$ cat config.mk
export PLATFORM = asap7
export DESIGN_NAME = sram_tile_fetcher_flat
export DESIGN_NICKNAME = d
export VERILOG_FILES = /design/src/rtl/bitwave_fetch_pkg.sv /design/src/rtl/sram_tile_fetcher_if.sv /design/src/rtl/fetch_tag_pipe.sv /design/src/rtl/sram_tile_fetcher.sv /design/src/flat_wrapper.sv
export SDC_FILE = /design/constraint.sdc
export NUM_CORES = 1
export LEC_CHECK = 0
export BUFFER_PORTS_ARGS = -buffer_cell BUFx2_ASAP7_75t_R
export CAP_MARGIN = 10
export CORE_ASPECT_RATIO = 2
export CORE_MARGIN = 1
export CORE_UTILIZATION = 30
export CORNER = WC
export CTS_CLUSTER_SIZE = 8
export DETAILED_ROUTE_END_ITERATION = 10
export GPL_ROUTABILITY_DRIVEN = 0
export PLACE_DENSITY_LB_ADDON = 0.25
export REMOVE_ABC_BUFFERS = 1
export SYNTH_ARGS = -nofsm -noshare
export SYNTH_HDL_FRONTEND = slang
export SYNTH_SLANG_ARGS = --single-unit
$ cat constraint.sdc
# times in ps, capacitances in fF
create_clock -name clk -period 3510 [get_ports clk]
set_input_delay 351 -clock clk [delete_from_list [all_inputs] [get_ports clk]]
set_output_delay 351 -clock clk [all_outputs]
set_load 1 [all_outputs]
$ cat src/rtl/bitwave_fetch_pkg.sv
// bitwave_fetch_pkg: shared constants, FSM state encoding and return-tag
// types for the SRAM tile fetcher and its tag delay line.
package bitwave_fetch_pkg;

  localparam int ADDR_W      = 16;                        // SRAM address width
  localparam int WORD_W      = 32;                        // SRAM data width
  localparam int BUF_AW      = 6;                         // local buffer address width
  localparam int IDX_WORDS   = 7;                         // SRAM words per index vector
  localparam int IDX_FIELDS  = 32;                        // index fields per vector
  localparam int IDX_FIELD_W = 7;                         // bits per index field
  localparam int IDX_VEC_W   = IDX_FIELDS * IDX_FIELD_W;  // 224, equals IDX_WORDS*WORD_W

  // Fetch FSM states; each ISSUE_* state names the kind of read being presented.
  typedef enum logic [2:0] {
    ST_IDLE      = 3'd0,
    ST_ISSUE_A   = 3'd1,
    ST_ISSUE_W   = 3'd2,
    ST_ISSUE_IDX = 3'd3,
    ST_WAIT      = 3'd4
  } fetch_state_e;

  // Destination of a returning read word.
  typedef enum logic [1:0] {
    KIND_A   = 2'd0,
    KIND_W   = 2'd1,
    KIND_IDX = 2'd2
  } fetch_kind_e;

  // Tag travelling alongside each read: destination kind and word index.
  typedef struct packed {
    fetch_kind_e       kind;
    logic [BUF_AW-1:0] idx;
  } fetch_tag_t;

endpackage

$ cat src/rtl/sram_tile_fetcher_if.sv
// sram_tile_fetcher_if: global-SRAM read port. The fetcher is the master
// (drives strobe and address), the SRAM is the slave (returns data a fixed
// latency later).
interface sram_tile_fetcher_if;

  logic                                mem_rd_en;
  logic [bitwave_fetch_pkg::ADDR_W-1:0] mem_addr;
  logic [bitwave_fetch_pkg::WORD_W-1:0] mem_rd_data;

  modport master (output mem_rd_en, output mem_addr, input  mem_rd_data);
  modport slave  (input  mem_rd_en, input  mem_addr, output mem_rd_data);

endinterface

$ cat src/rtl/fetch_tag_pipe.sv
// fetch_tag_pipe: MEM_LAT-stage delay line carrying a valid bit and a
// destination tag for every issued SRAM read, so each tag emerges in the
// same cycle as its read data.
module fetch_tag_pipe
  import bitwave_fetch_pkg::*;
#(
  parameter int MEM_LAT = 2
) (
  input  logic       clk,
  input  logic       rst,
  input  logic       in_valid,
  input  fetch_tag_t in_tag,
  output logic       out_valid,
  output fetch_tag_t out_tag
);

  logic [MEM_LAT-1:0] vld_q;
  fetch_tag_t         tag_q [MEM_LAT];

  // Valid shift register; clearing it on reset drops every in-flight return.
  always_ff @(posedge clk or posedge rst) begin
    if (rst) begin
      vld_q <= '0;
    end else begin
      vld_q[0] <= in_valid;
      for (int i = 1; i < MEM_LAT; i++) begin
        vld_q[i] <= vld_q[i-1];
      end
    end
  end

  // Tag payload shift register.
  // NOTE: the payload has no reset; it is only ever consumed when its valid bit is set.
  always_ff @(posedge clk) begin
    tag_q[0] <= in_tag;
    for (int i = 1; i < MEM_LAT; i++) begin
      tag_q[i] <= tag_q[i-1];
    end
  end

  assign out_valid = vld_q[MEM_LAT-1];
  assign out_tag   = tag_q[MEM_LAT-1];

endmodule

$ cat src/rtl/sram_tile_fetcher.sv
// sram_tile_fetcher: on a Controller request, streams one tile from the global
// SRAM (activations, weights, then 7 index words) into the local buffers,
// assembles the 224-bit sparse index vector and pulses index_en when done.
// Optional feature macro: IDX_CHECK_EN (range-check every index field against
// IDX_LIMIT and raise the sticky idx_err flag).
module sram_tile_fetcher
  import bitwave_fetch_pkg::*;
#(
  parameter int         A_WORDS   = 16,
  parameter int         W_WORDS   = 16,
  parameter int         MEM_LAT   = 2,
  parameter logic [6:0] IDX_LIMIT = 7'd96
) (
  input  logic                   clk,
  input  logic                   rst,
  input  logic                   sram_en,
  input  logic [ADDR_W-1:0]      sram_a_read_address,
  input  logic [ADDR_W-1:0]      sram_w_read_address,
  input  logic                   tile_done,
  sram_tile_fetcher_if.master    mem,
  output logic                   a_buf_we,
  output logic [BUF_AW-1:0]      a_buf_waddr,
  output logic                   w_buf_we,
  output logic [BUF_AW-1:0]      w_buf_waddr,
  output logic [WORD_W-1:0]      buf_wdata,
  output logic [IDX_VEC_W-1:0]   index_vector_buffer,
  output logic                   index_en,
  output logic                   empty,
  output logic                   busy,
  output logic                   idx_err
);

  fetch_state_e         state_q;
  logic                 rd_en_q;
  logic [ADDR_W-1:0]    addr_q;
  logic [ADDR_W-1:0]    w_base_q;
  fetch_tag_t           tag_q;
  logic                 busy_q;
  logic                 empty_q;
  logic                 index_en_q;
  logic [IDX_VEC_W-1:0] index_vec_q;
  logic [IDX_VEC_W-1:0] asm_q;
  logic [IDX_VEC_W-1:0] asm_d;

  logic       ret_valid;
  fetch_tag_t ret_tag;
  logic       ret_a;
  logic       ret_w;
  logic       ret_idx;
  logic       last_idx;

  // Tags ride alongside the reads so each return knows its destination.
  fetch_tag_pipe #(
    .MEM_LAT (MEM_LAT)
  ) u_tag_pipe (
    .clk       (clk),
    .rst       (rst),
    .in_valid  (rd_en_q),
    .in_tag    (tag_q),
    .out_valid (ret_valid),
    .out_tag   (ret_tag)
  );

  assign ret_a    = ret_valid && (ret_tag.kind == KIND_A);
  assign ret_w    = ret_valid && (ret_tag.kind == KIND_W);
  assign ret_idx  = ret_valid && (ret_tag.kind == KIND_IDX);
  assign last_idx = ret_idx && (ret_tag.idx == BUF_AW'(IDX_WORDS - 1));

  // Buffer writes happen in the return cycle itself, with no extra register stage.
  assign a_buf_we    = ret_a;
  assign a_buf_waddr = ret_a ? ret_tag.idx : '0;
  assign w_buf_we    = ret_w;
  assign w_buf_waddr = ret_w ? ret_tag.idx : '0;
  assign buf_wdata   = mem.mem_rd_data;

  // Merge a returning index word into its 32-bit slot of the assembly vector.
  always_comb begin
    // NOTE: asm_d takes a full default first so no path leaves it unassigned (no latch).
    asm_d = asm_q;
    for (int k = 0; k < IDX_WORDS; k++) begin
      if (ret_idx && (ret_tag.idx == BUF_AW'(k))) begin
        asm_d[k*WORD_W +: WORD_W] = mem.mem_rd_data;
      end
    end
  end

  // Fetch FSM: issues back-to-back reads, then completes on the last index return.
  always_ff @(posedge clk or posedge rst) begin
    if (rst) begin
      state_q     <= ST_IDLE;
      rd_en_q     <= 1'b0;
      addr_q      <= '0;
      w_base_q    <= '0;
      tag_q       <= '{kind: KIND_A, idx: '0};
      busy_q      <= 1'b0;
      empty_q     <= 1'b1;
      index_en_q  <= 1'b0;
      index_vec_q <= '0;
      asm_q       <= '0;
    end else begin
      // NOTE: all state updates are non-blocking so every branch sees pre-edge values.
      index_en_q <= 1'b0;
      asm_q      <= asm_d;
      unique case (state_q)
        ST_IDLE: begin
          if (empty_q && sram_en) begin
            state_q  <= ST_ISSUE_A;
            rd_en_q  <= 1'b1;
            addr_q   <= sram_a_read_address;
            w_base_q <= sram_w_read_address;
            tag_q    <= '{kind: KIND_A, idx: '0};
            busy_q   <= 1'b1;
          end else if (!empty_q && tile_done) begin
            empty_q <= 1'b1;
          end
        end
        ST_ISSUE_A: begin
          if (tag_q.idx == BUF_AW'(A_WORDS - 1)) begin
            state_q <= ST_ISSUE_W;
            addr_q  <= w_base_q;
            tag_q   <= '{kind: KIND_W, idx: '0};
          end else begin
            addr_q    <= addr_q + 16'd1;
            tag_q.idx <= tag_q.idx + 6'd1;
          end
        end
        ST_ISSUE_W: begin
          // Index words sit directly behind the weights, so the address keeps counting.
          addr_q <= addr_q + 16'd1;
          if (tag_q.idx == BUF_AW'(W_WORDS - 1)) begin
            state_q <= ST_ISSUE_IDX;
            tag_q   <= '{kind: KIND_IDX, idx: '0};
          end else begin
            tag_q.idx <= tag_q.idx + 6'd1;
          end
        end
        ST_ISSUE_IDX: begin
          if (tag_q.idx == BUF_AW'(IDX_WORDS - 1)) begin
            state_q <= ST_WAIT;
            rd_en_q <= 1'b0;
          end else begin
            addr_q    <= addr_q + 16'd1;
            tag_q.idx <= tag_q.idx + 6'd1;
          end
        end
        ST_WAIT: begin
          if (last_idx) begin
            state_q     <= ST_IDLE;
            busy_q      <= 1'b0;
            empty_q     <= 1'b0;
            index_en_q  <= 1'b1;
            index_vec_q <= asm_d;
          end
        end
        default: state_q <= ST_IDLE;
      endcase
    end
  end

  assign mem.mem_rd_en       = rd_en_q;
  assign mem.mem_addr        = addr_q;
  assign index_vector_buffer = index_vec_q;
  assign index_en            = index_en_q;
  assign empty               = empty_q;
  assign busy                = busy_q;

`ifdef IDX_CHECK_EN
  logic idx_bad;
  logic idx_err_q;

  // Flag any index field of the completed vector that is out of range.
  always_comb begin
    idx_bad = 1'b0;
    for (int f = 0; f < IDX_FIELDS; f++) begin
      if (asm_d[f*IDX_FIELD_W +: IDX_FIELD_W] >= IDX_LIMIT) begin
        idx_bad = 1'b1;
      end
    end
  end

  // Sticky error, set together with index_en and held until reset.
  always_ff @(posedge clk or posedge rst) begin
    if (rst) begin
      idx_err_q <= 1'b0;
    end else if (last_idx && idx_bad) begin
      idx_err_q <= 1'b1;
    end
  end

  assign idx_err = idx_err_q;
`else
  assign idx_err = 1'b0;
`endif

endmodule

$ cat src/flat_wrapper.sv
// flat-port wrapper written by rule: the top's interface ports become plain ports
module sram_tile_fetcher_flat import bitwave_fetch_pkg::*;
#(
  parameter int         A_WORDS   = 16,
  parameter int         W_WORDS   = 16,
  parameter int         MEM_LAT   = 2,
  parameter logic [6:0] IDX_LIMIT = 7'd96
)
  (clk, rst, sram_en, sram_a_read_address, sram_w_read_address, tile_done, a_buf_we, a_buf_waddr, w_buf_we, w_buf_waddr, buf_wdata, index_vector_buffer, index_en, empty, busy, idx_err, mem_mem_rd_en, mem_mem_addr, mem_mem_rd_data);
  sram_tile_fetcher_if mem_i ();
  input  logic clk;
  input  logic rst;
  input  logic sram_en;
  input  logic [ADDR_W-1:0] sram_a_read_address;
  input  logic [ADDR_W-1:0] sram_w_read_address;
  input  logic tile_done;
  output logic a_buf_we;
  output logic [BUF_AW-1:0] a_buf_waddr;
  output logic w_buf_we;
  output logic [BUF_AW-1:0] w_buf_waddr;
  output logic [WORD_W-1:0] buf_wdata;
  output logic [IDX_VEC_W-1:0] index_vector_buffer;
  output logic index_en;
  output logic empty;
  output logic busy;
  output logic idx_err;
  output wire logic [$bits(mem_i.mem_rd_en)-1:0] mem_mem_rd_en;
  output wire logic [$bits(mem_i.mem_addr)-1:0] mem_mem_addr;
  input wire logic [$bits(mem_i.mem_rd_data)-1:0] mem_mem_rd_data;
  assign mem_mem_rd_en = mem_i.mem_rd_en;
  assign mem_mem_addr = mem_i.mem_addr;
  assign mem_i.mem_rd_data = mem_mem_rd_data;
  sram_tile_fetcher #(.A_WORDS(A_WORDS), .W_WORDS(W_WORDS), .MEM_LAT(MEM_LAT), .IDX_LIMIT(IDX_LIMIT)) u_core (.clk(clk), .rst(rst), .sram_en(sram_en), .sram_a_read_address(sram_a_read_address), .sram_w_read_address(sram_w_read_address), .tile_done(tile_done), .mem(mem_i), .a_buf_we(a_buf_we), .a_buf_waddr(a_buf_waddr), .w_buf_we(w_buf_we), .w_buf_waddr(w_buf_waddr), .buf_wdata(buf_wdata), .index_vector_buffer(index_vector_buffer), .index_en(index_en), .empty(empty), .busy(busy), .idx_err(idx_err));
endmodule
==> results of run 1 <==
## state kept, by name, summed over array words and instances (netlist names)
register,count
u_core.w_base_q,16
u_core.empty,1
u_core.mem.mem_rd_en,1
u_core.asm_q,192
u_core.index_en,1
u_core.busy,1
u_core.u_tag_pipe.tag_q,16
u_core.tag_q,8
u_core.index_vector_buffer,224
u_core.u_tag_pipe.vld_q,2
u_core.state_q,3
u_core.mem.mem_addr,16
## per-stage QoR
step,worst slack [ps],hold slack [ps],util,power [mW]
after floorplan,216,62.6,-,0.217
after global placement,2685,62.8,0.344,0.241
after detailed placement,2669,63.1,0.344,0.242
after CTS,2664,62.1,0.375,0.461
after global routing,2633,64.8,0.375,0.472
final,2669,61.4,0.375,0.458
## worst max-delay path, delay by kind of cell, from the launching register on
kind | cells | cell delay, ps
and+or+nand+nor | 4 | 328
buffers and inverters | 2 | 256
DFF | 1 | 151
AOI/OAI and AO/OA | 1 | 27
## worst min-delay path by stage
stage	cells after the start	end	start	slack (ps)
after floorplan	1	u_core.u_tag_pipe.tag_q[0][10]	u_core.u_tag_pipe.tag_q[0][2]	63
after global placement	1	u_core.u_tag_pipe.tag_q[0][10]	u_core.u_tag_pipe.tag_q[0][2]	63
after detailed placement	1	u_core.u_tag_pipe.tag_q[0][9]	u_core.u_tag_pipe.tag_q[0][1]	63
after CTS	1	u_core.u_tag_pipe.tag_q[0][14]	u_core.u_tag_pipe.tag_q[0][6]	62
after global routing	1	u_core.u_tag_pipe.tag_q[0][15]	u_core.u_tag_pipe.tag_q[0][7]	65
final	1	u_core.u_tag_pipe.tag_q[0][14]	u_core.u_tag_pipe.tag_q[0][6]	61
## cell families after synthesis
group	after synthesis
compound gates	504
xor+xnor	4
buf+inv	499
flops	481
other cells	2
simple gates	548
## cell type report
cell class	count	area [sq um]	share of cell area
flip-flops and latches	481	181	0.462
multi-input cells	1056	105	0.268
clock buffers	80	31.4	0.0801
repair buffers	388	29.3	0.0748
tie cells	466	20.4	0.0520
inverters	327	14.4	0.0368
well taps	338	9.86	0.0251
clock inverters	5	0.685	0.00175
## cells in the final DEF, fill, tap and decap left out, drive strengths merged, types with 12 or more instances in the layout
cell type	count
BUF	468
DFFASRHQN	465
TIEHI	465
INV	332
NAND2	256
OA21	248
OAI21	132
OR3	82
OR4	75
AO21	55
AND2	42
AND3	39
AOI21	38
NOR2	20
DFFHQN	16
AND4	12
## power groups by stage
stage	clock [mW]	sequential, mW	combinational (mW)
floorplan	0	0.154	0.0636
global route	0.226	0.153	0.0942
global placement	0	0.153	0.0880
finish	0.218	0.151	0.0887
CTS	0.220	0.151	0.0895
detailed placement	0	0.153	0.0891
## per-layer routing
metal / GRT usage / share of wire
M2: 0.182 / 0.37
M7: 0 / 0
M4: 0.0271 / 0.094
M6: 0 / 0
M3: 0.172 / 0.51
M5: 0.0208 / 0.030
==> impl_metrics.ini, run 1 <==
[run_status]
outcome = complete, no violations

[setup_path]
cpMaxStageDelayCell = DFFASRHQNx1
cp-end-kind = flop
startpoint = u_core.state_q[1]
endpoint = u_core.index_vector_buffer[210]
r2r_start = u_core.state_q[1]
cp-start-kind = flop
crit_fanout = 67
arrival_ps = 924
crit_type = flop to flop
worstPathRequired_ps = 3593
max_stage_delay_ps = 151
rr_worst_depth = 7
crit_path_cell_trace = NAND2x1 > OR3x1 > OR3x2 > INVx5 > BUFx2 > AND2x2 > AO21x1
r2r-end = u_core.index_vector_buffer[210]
rrSetupSlack_ps = 2669

[drt]
wl_m2_um = 3040
via_per_inst = 6.78
dr.pass1.iters = 4
antenna_left = 0
drt-total-wl_um = 8220
first_iter_violations = 424
wire_per_inst_um = 2.62
m3_length_um = 4160
remaining_drc_errors = 0
num_vias = 21287
dr_wl_m4_um = 776

[synthesis]
yosys_warnings = 1
synthAdderAreaFrac = 0
synthTopCellsByArea = DFFASRHQNx1, OA21x2, NAND2x1
synthSimpleGateAreaFrac = 0.158
synth.avg_cell_area_sq_um = 0.155
ys_ff_latch = 481
synth.most_common_cell = DFFASRHQNx1
ys.flop_type = DFFASRHQNx1
yosysSeqAreaShare = 0.573
async_reset_ff_frac = 0.967
syn_area_sq_um = 316
synthDistinctLibCells = 39
synth-compound-area-share = 0.172
synth_xor_area_frac = 0.00203
yosys.area.top_type = DFFASRHQNx1
synth.top_cell.area_share = 0.558
synthTopCellsByCount = DFFASRHQNx1, INVx1, NAND2x1
syn_inst = 2038
synth_comb_area_leader = compound AO/OA/AOI/OAI gates

[sta]
hold_viol = 0
fin_tns_setup_ps = 0
fmax_ghz = 1.19
final_max_slew_viol_count = 0
period_share = 0.240
tightestPinTransition_ps = 290
finClkSkew_ps = 10.4
max-slew-margin-rel = 0.0929
setup_viol = 0
rsz0062_at_grt = no
fin_crit_ps = 841

[pwr]
clock_power_share = 0.475
pwr-share-seq = 0.331
p_sw_uw = 125
power_leakage_nw = 3670
internal_power_uw = 329
p_per_area_nw_per_um2 = 1170
ir_drop_v = 0.000442
switching_share = 0.273
power_frac_comb = 0.194

[clock_tree]
holdBufCountCts = 0
numCtsBuffers = 70
cts_root_buffer = BUFx16f
clock-sinks = 481
clkTransAtPathRegs_ps = 16
clk_path_buf_depth = 3
cts_tree = built
clk_latency_ps = 121
htree_num_levels = 3
cts_resized = 0
cts_setup_buffers = 0

[cells_and_area]
nets = 2858
antenna_cells = 0
fillCellCount = 4827
syn_to_final_growth_pct = 24.1
final_cells = 3141
fin_area_sq_um = 392
drive_above_1_share = 0.280

[floorplan]
placementRows = 169
io_pins = 359
dieArea_sq_um = 1190
initial_core_util = 0.302
core_area_sq_um = 1040
die_w_um = 24.9
die-height_um = 47.9

[place]
port_buffers = 357
dp_cells = 3055
dp_hpwl_um = 5460
place_area_sq_um = 359

[grt]
grt_pass1_vias = 20040
grt_usage = 0.0823
grt_pass1_wl_um = 12100
grt_overflow_total = 0
grt_max_degree = 99

[flow_run]
max_cap_viol_count = 0

[worst_hold_path]
worstHoldPathType = flop to flop
Note: power is estimated with default switching activity, not from simulation.
==> run 2: changes to the inputs <==
ABC_AREA = 1   (was not set)
clock period = 760 ps   (was 3510 ps; I/O delays follow)
==> impl_metrics.ini, run 2 <==
[cells_and_area]
fin_area_sq_um = 415
antenna_cells = 0
final_cell_mix = OAI21x1, INVx1, DFFASRHQNx1, TIEHIx1, BUFx2
final_common_cell = OAI21x1
syn_to_final_growth_pct = 25.0
nets = 3128
largest_register_ff_count = 224
drive_above_1_share = 0.199

[sta]
fin_tns_setup_ps = 0
finClkSkew_ps = 11.8
tightestPinTransition_ps = 243
hold_ws_ps = 13.4
period_share = 0.766
fin_crit_ps = 582
setup_viol = 0
fmax_ghz = 1.72
max-slew-margin-rel = 0.240
final_max_slew_viol_count = 0
hold_viol = 0
rsz0062_at_grt = no

[synthesis]
synthDistinctLibCells = 27
synth.most_common_cell = OAI21x1
syn_area_sq_um = 332
ys_ff_latch = 481
ys.flop_type = DFFASRHQNx1
syn_inst = 2241
synthTopCellsByArea = DFFASRHQNx1, OAI21x1, NAND2x1
synthTopCellsByCount = OAI21x1, INVx1, DFFASRHQNx1
yosys_warnings = 1
synth.top_cell.area_share = 0.531
yosys.area.top_type = DFFASRHQNx1
async_reset_ff_frac = 0.967
yosysSeqAreaShare = 0.545
synth.avg_cell_area_sq_um = 0.148

[floorplan]
initial_core_util = 0.303
die-height_um = 49.0
core_area_sq_um = 1100
die_w_um = 25.5
io_pins = 359
dieArea_sq_um = 1250
placementRows = 173

[grt]
grt_overflow_total = 0
grt_max_degree = 81
grt_usage = 0.0764
grt_pass1_vias = 20087
grt_pass1_wl_um = 11800

[drt]
dr_wl_m4_um = 615
dr.pass1.iters = 4
via_per_inst = 6.24
m3_length_um = 4150
drt-total-wl_um = 7850
num_vias = 21376
antenna_left = 0
wl_m2_um = 2830
wire_per_inst_um = 2.29
first_iter_violations = 305
remaining_drc_errors = 0

[clock_tree]
clk_latency_ps = 124
clk_path_buf_depth = 3
clkTransAtPathRegs_ps = 15
holdBufCountCts = 58
clock-sinks = 481
numCtsBuffers = 70
cts_resized = 0
cts_tree = built
cts_setup_buffers = 0
htree_num_levels = 3
cts_root_buffer = BUFx16f

[setup_path]
cp-end-kind = flop
cp-start-kind = flop
worstPathRequired_ps = 841
arrival_ps = 663
r2r_start = u_core.u_tag_pipe.vld_q[1]
crit_type = flop to flop
startpoint = u_core.u_tag_pipe.vld_q[1]
crit_fanout = 24

[pwr]
power_leakage_nw = 4650
p_per_area_nw_per_um2 = 3570
internal_power_mw = 1.17
clock_power_share = 0.676
switching_share = 0.207
pwr-share-seq = 0.288
ir_drop_v = 0.00157
power_frac_comb = 0.036
p_sw_uw = 306

[worst_hold_path]
min-delay-start = mem_mem_rd_data[3]
worstHoldPathType = input port to flop

[place]
dp_hpwl_um = 5510
port_buffers = 357
place_area_sq_um = 379

[flow_run]
max_cap_viol_count = 0

[run_status]
outcome = complete, no violations
-- run 2: changes by cell type after synthesis, sizes merged, moves of 16 or more --
cell,change
OAI21,+423
OA21,-244
AND3,-26
AND2,-17
AOI21,+16
AO21,-35
INV,+161
NOR2,+62
OR4,-75
NAND2,+47
OR3,-80
-- run 2: power by group through the flow --
stage	combinational, mW	sequential, mW	clock [mW]
detailed placement	0.0504	0.434	0
CTS	0.0544	0.426	1.02
finish	0.0540	0.426	1.00
global route	0.0583	0.426	1.04
global placement	0.0504	0.434	0
floorplan	0.0270	0.447	0
-- run 2: layout make-up --
class	instances	area (sq um)
clock buffers	86	31.5
multi-input cells	1084	114
clock inverters	5	0.919
flip-flops and latches	481	181
fillers	5320	682
repair buffers	469	35.5
tie cells	466	20.4
well taps	346	10.1
inverters	488	21.4
-- run 2: worst paths after layout --
kind                       slack [ps]  depth (start not counted)                         endpoint
max                               178                          9  u_core.index_vector_buffer[198]
min                                13                          3  u_core.index_vector_buffer[195]
max reg2reg                       178                          9  u_core.index_vector_buffer[198]
min reg2reg                        56                          1   u_core.u_tag_pipe.tag_q[0][15]
max in group asynchronous         486                          4                     u_core.empty
min in group asynchronous          33                          3                  u_core.tag_q[1]
-- run 2: logic make-up after synthesis --
group,Yosys count,share of synthesized area
DFF,481,0.545
AOI/OAI and AO/OA,639,0.223
other,2,0.000263
and+or+nand+nor,436,0.117
xor gates and xnor gates,9,0.00435
buffers and inverters,674,0.110
-- run 2: critical path: stages (launching register included) --
cell and delay [ps]:
DFFASRHQNx1 79, INVx1 22, AND3x1 31, AND2x2 40, NAND2x1 29, NOR2x2 27
NAND2x2 86, BUFx2 140, NOR2x1 48, AOI21x1 25
-- run 2: metrics by stage --
step | setup WS (ps) | util | power [mW] | cells
CTS | 167 | 0.378 | 1.50 | 3425
global route | 145 | 0.378 | 1.52 | 3425
floorplan | -2129 | - | 0.474 | 2519
finish | 178 | 0.378 | 1.48 | 3425
detailed placement | 171 | 0.345 | 0.485 | 3276
global placement | 180 | 0.345 | 0.485 | 3276
-- run 2: per-layer routing --
metal	part of all wire	track usage
M6	0	0
M4	0.078	0.0246
M5	0.032	0.0217
M3	0.53	0.166
M7	0	0
M2	0.36	0.160
==> run 3: changes to the inputs <==
ABC_AREA = 0   (was 1)
clock period = 510 ps   (was 760 ps; I/O delays follow)
==> impl_metrics.ini, run 3 (synthesized netlist as in run 1, its figures left out) <==
[drt]
dr.pass1.iters = 5
num_vias = 22318
via_per_inst = 6.72
drt-total-wl_um = 8530
antenna_left = 0
wire_per_inst_um = 2.57
remaining_drc_errors = 0
first_iter_violations = 383

[place]
port_buffers = 357
dp_cells = 3119
dp_hpwl_um = 5870
dpl_worst_slack_ps = 2.36

[pwr]
power_leakage_nw = 3940
power_frac_comb = 0.207
internal_power_mw = 2.28
switching_share = 0.277
p_sw_uw = 871
pwr-share-seq = 0.323
clock_power_share = 0.469
ir_drop_v = 0.00279
p_per_area_nw_per_um2 = 7750

[floorplan]
initial_core_util = 0.302
core_area_sq_um = 1040
io_pins = 359
die_w_um = 24.9
dieArea_sq_um = 1190
die-height_um = 47.9
placementRows = 169

[clock_tree]
clk_path_buf_depth = 3
cts_tree = built
clkTransAtPathRegs_ps = 15
numCtsBuffers = 70
clock-sinks = 481
clk_latency_ps = 123
htree_num_levels = 3
cts_root_buffer = BUFx16f

[cells_and_area]
final_cells = 3319
antenna_cells = 0
final_common_cell = BUFx2
final_cell_mix = BUFx2, DFFASRHQNx1, TIEHIx1
largest_register_ff_count = 224
final_util = 0.389
syn_to_final_growth_pct = 28.7
nets = 3038
drive_above_1_share = 0.324
fillCellCount = 4839

[grt]
grt_max_degree = 59
m3_usage = 0.184
grt_busiest_layer = M2
grt_pass1_vias = 21100
grt_usage = 0.0858
grt_use_m2 = 0.187
grt_pass1_wl_um = 12700
grtUsagem4 = 0.0251
grt_overflow_total = 0

[setup_path]
crit_fanout = 25
rrSetupSlack_ps = 10
cp-start-kind = flop
startpoint = u_core.u_tag_pipe.tag_q[0][8]
worstPathRequired_ps = 592
cp-end-kind = flop
arrival_ps = 582
crit_type = flop to flop
r2r_start = u_core.u_tag_pipe.tag_q[0][8]

[sta]
fin_crit_ps = 500
hold_ws_ps = 16.1
max-slew-margin-rel = 0.164
period_share = 0.980
setup_viol = 0
final_max_slew_viol_count = 0
tightestPinTransition_ps = 267
fin_ws_ps = 10.2
hold_viol = 0
finClkSkew_ps = 12.5
fmax_ghz = 2.00

[flow_run]
max_cap_viol_count = 0

[run_status]
outcome = complete, no violations

[worst_hold_path]
min-delay-start = sram_a_read_address[4]
worstHoldPathType = input port to flop
[run 3: metrics by stage]
| step | instance area, sq um | setup TNS [ps] | total power [mW] |
|---|---|---|---|
| after global placement | 366 | 0 | 1.66 |
| after detailed placement | 366 | 0 | 1.67 |
| after global routing | 406 | -3.51 | 3.25 |
| after floorplan | 321 | -1391300 | 1.48 |
| after CTS | 406 | 0 | 3.17 |
| final | 406 | 0 | 3.15 |
[run 3: worst max-delay path: stages (launching register included)]
cell and delay (ps):
DFFHQNx1 82, BUFx2 49, OR5x1 89, BUFx6f 49, BUFx6f 50, OR4x1 69
OAI21x1 20, OA21x2 40
[run 3: layout make-up]
| cell class | count | area [sq um] | area share |
|---|---|---|---|
| repair buffers | 568 | 43.9 | 0.108 |
| inverters | 327 | 14.4 | 0.0355 |
| tie cells | 466 | 20.4 | 0.0502 |
| clock buffers | 78 | 30.9 | 0.0760 |
| flip-flops and latches | 481 | 181 | 0.445 |
| well taps | 338 | 9.86 | 0.0243 |
| multi-input cells | 1056 | 105 | 0.259 |
| clock inverters | 5 | 0.919 | 0.00226 |
[run 3: worst paths after layout]
path                                                  end  cells after the start
max                        u_core.index_vector_buffer[50]                      7
min                                u_core.mem.mem_addr[4]                      4
max reg2reg                u_core.index_vector_buffer[50]                      7
min reg2reg                 u_core.u_tag_pipe.tag_q[0][9]                      1
max in group asynchronous  u_core.index_vector_buffer[67]                      5
min in group asynchronous                u_core.asm_q[39]                      4
[run 3: per-layer routing]
metal	wire length, um	vias to the layer above
M4	762	241
M3	4450	1310
M7	0	-
M2	3070	12858
M5	254	0
M1	-	7909
M6	0	0
[run 3: power groups by stage]
stage	Sequential [mW]	Clock [mW]	Combinational [mW]
6_report	1.02	1.48	0.653
4_1_cts	1.02	1.50	0.652
3_5_place_dp	1.03	0	0.638
3_3_place_gp	1.03	0	0.631
2_1_floorplan	1.05	0	0.430
5_1_grt	1.03	1.53	0.691
[run 3: what timing repair did]
action,4_1_cts,5_1_grt
gates cloned,0,1
hold buffers,111,0
resized for setup,1,10
pin swaps,0,2
endpoints found under the hold margin,158,0
endpoints found under the setup margin,4,68
setup buffers,0,5
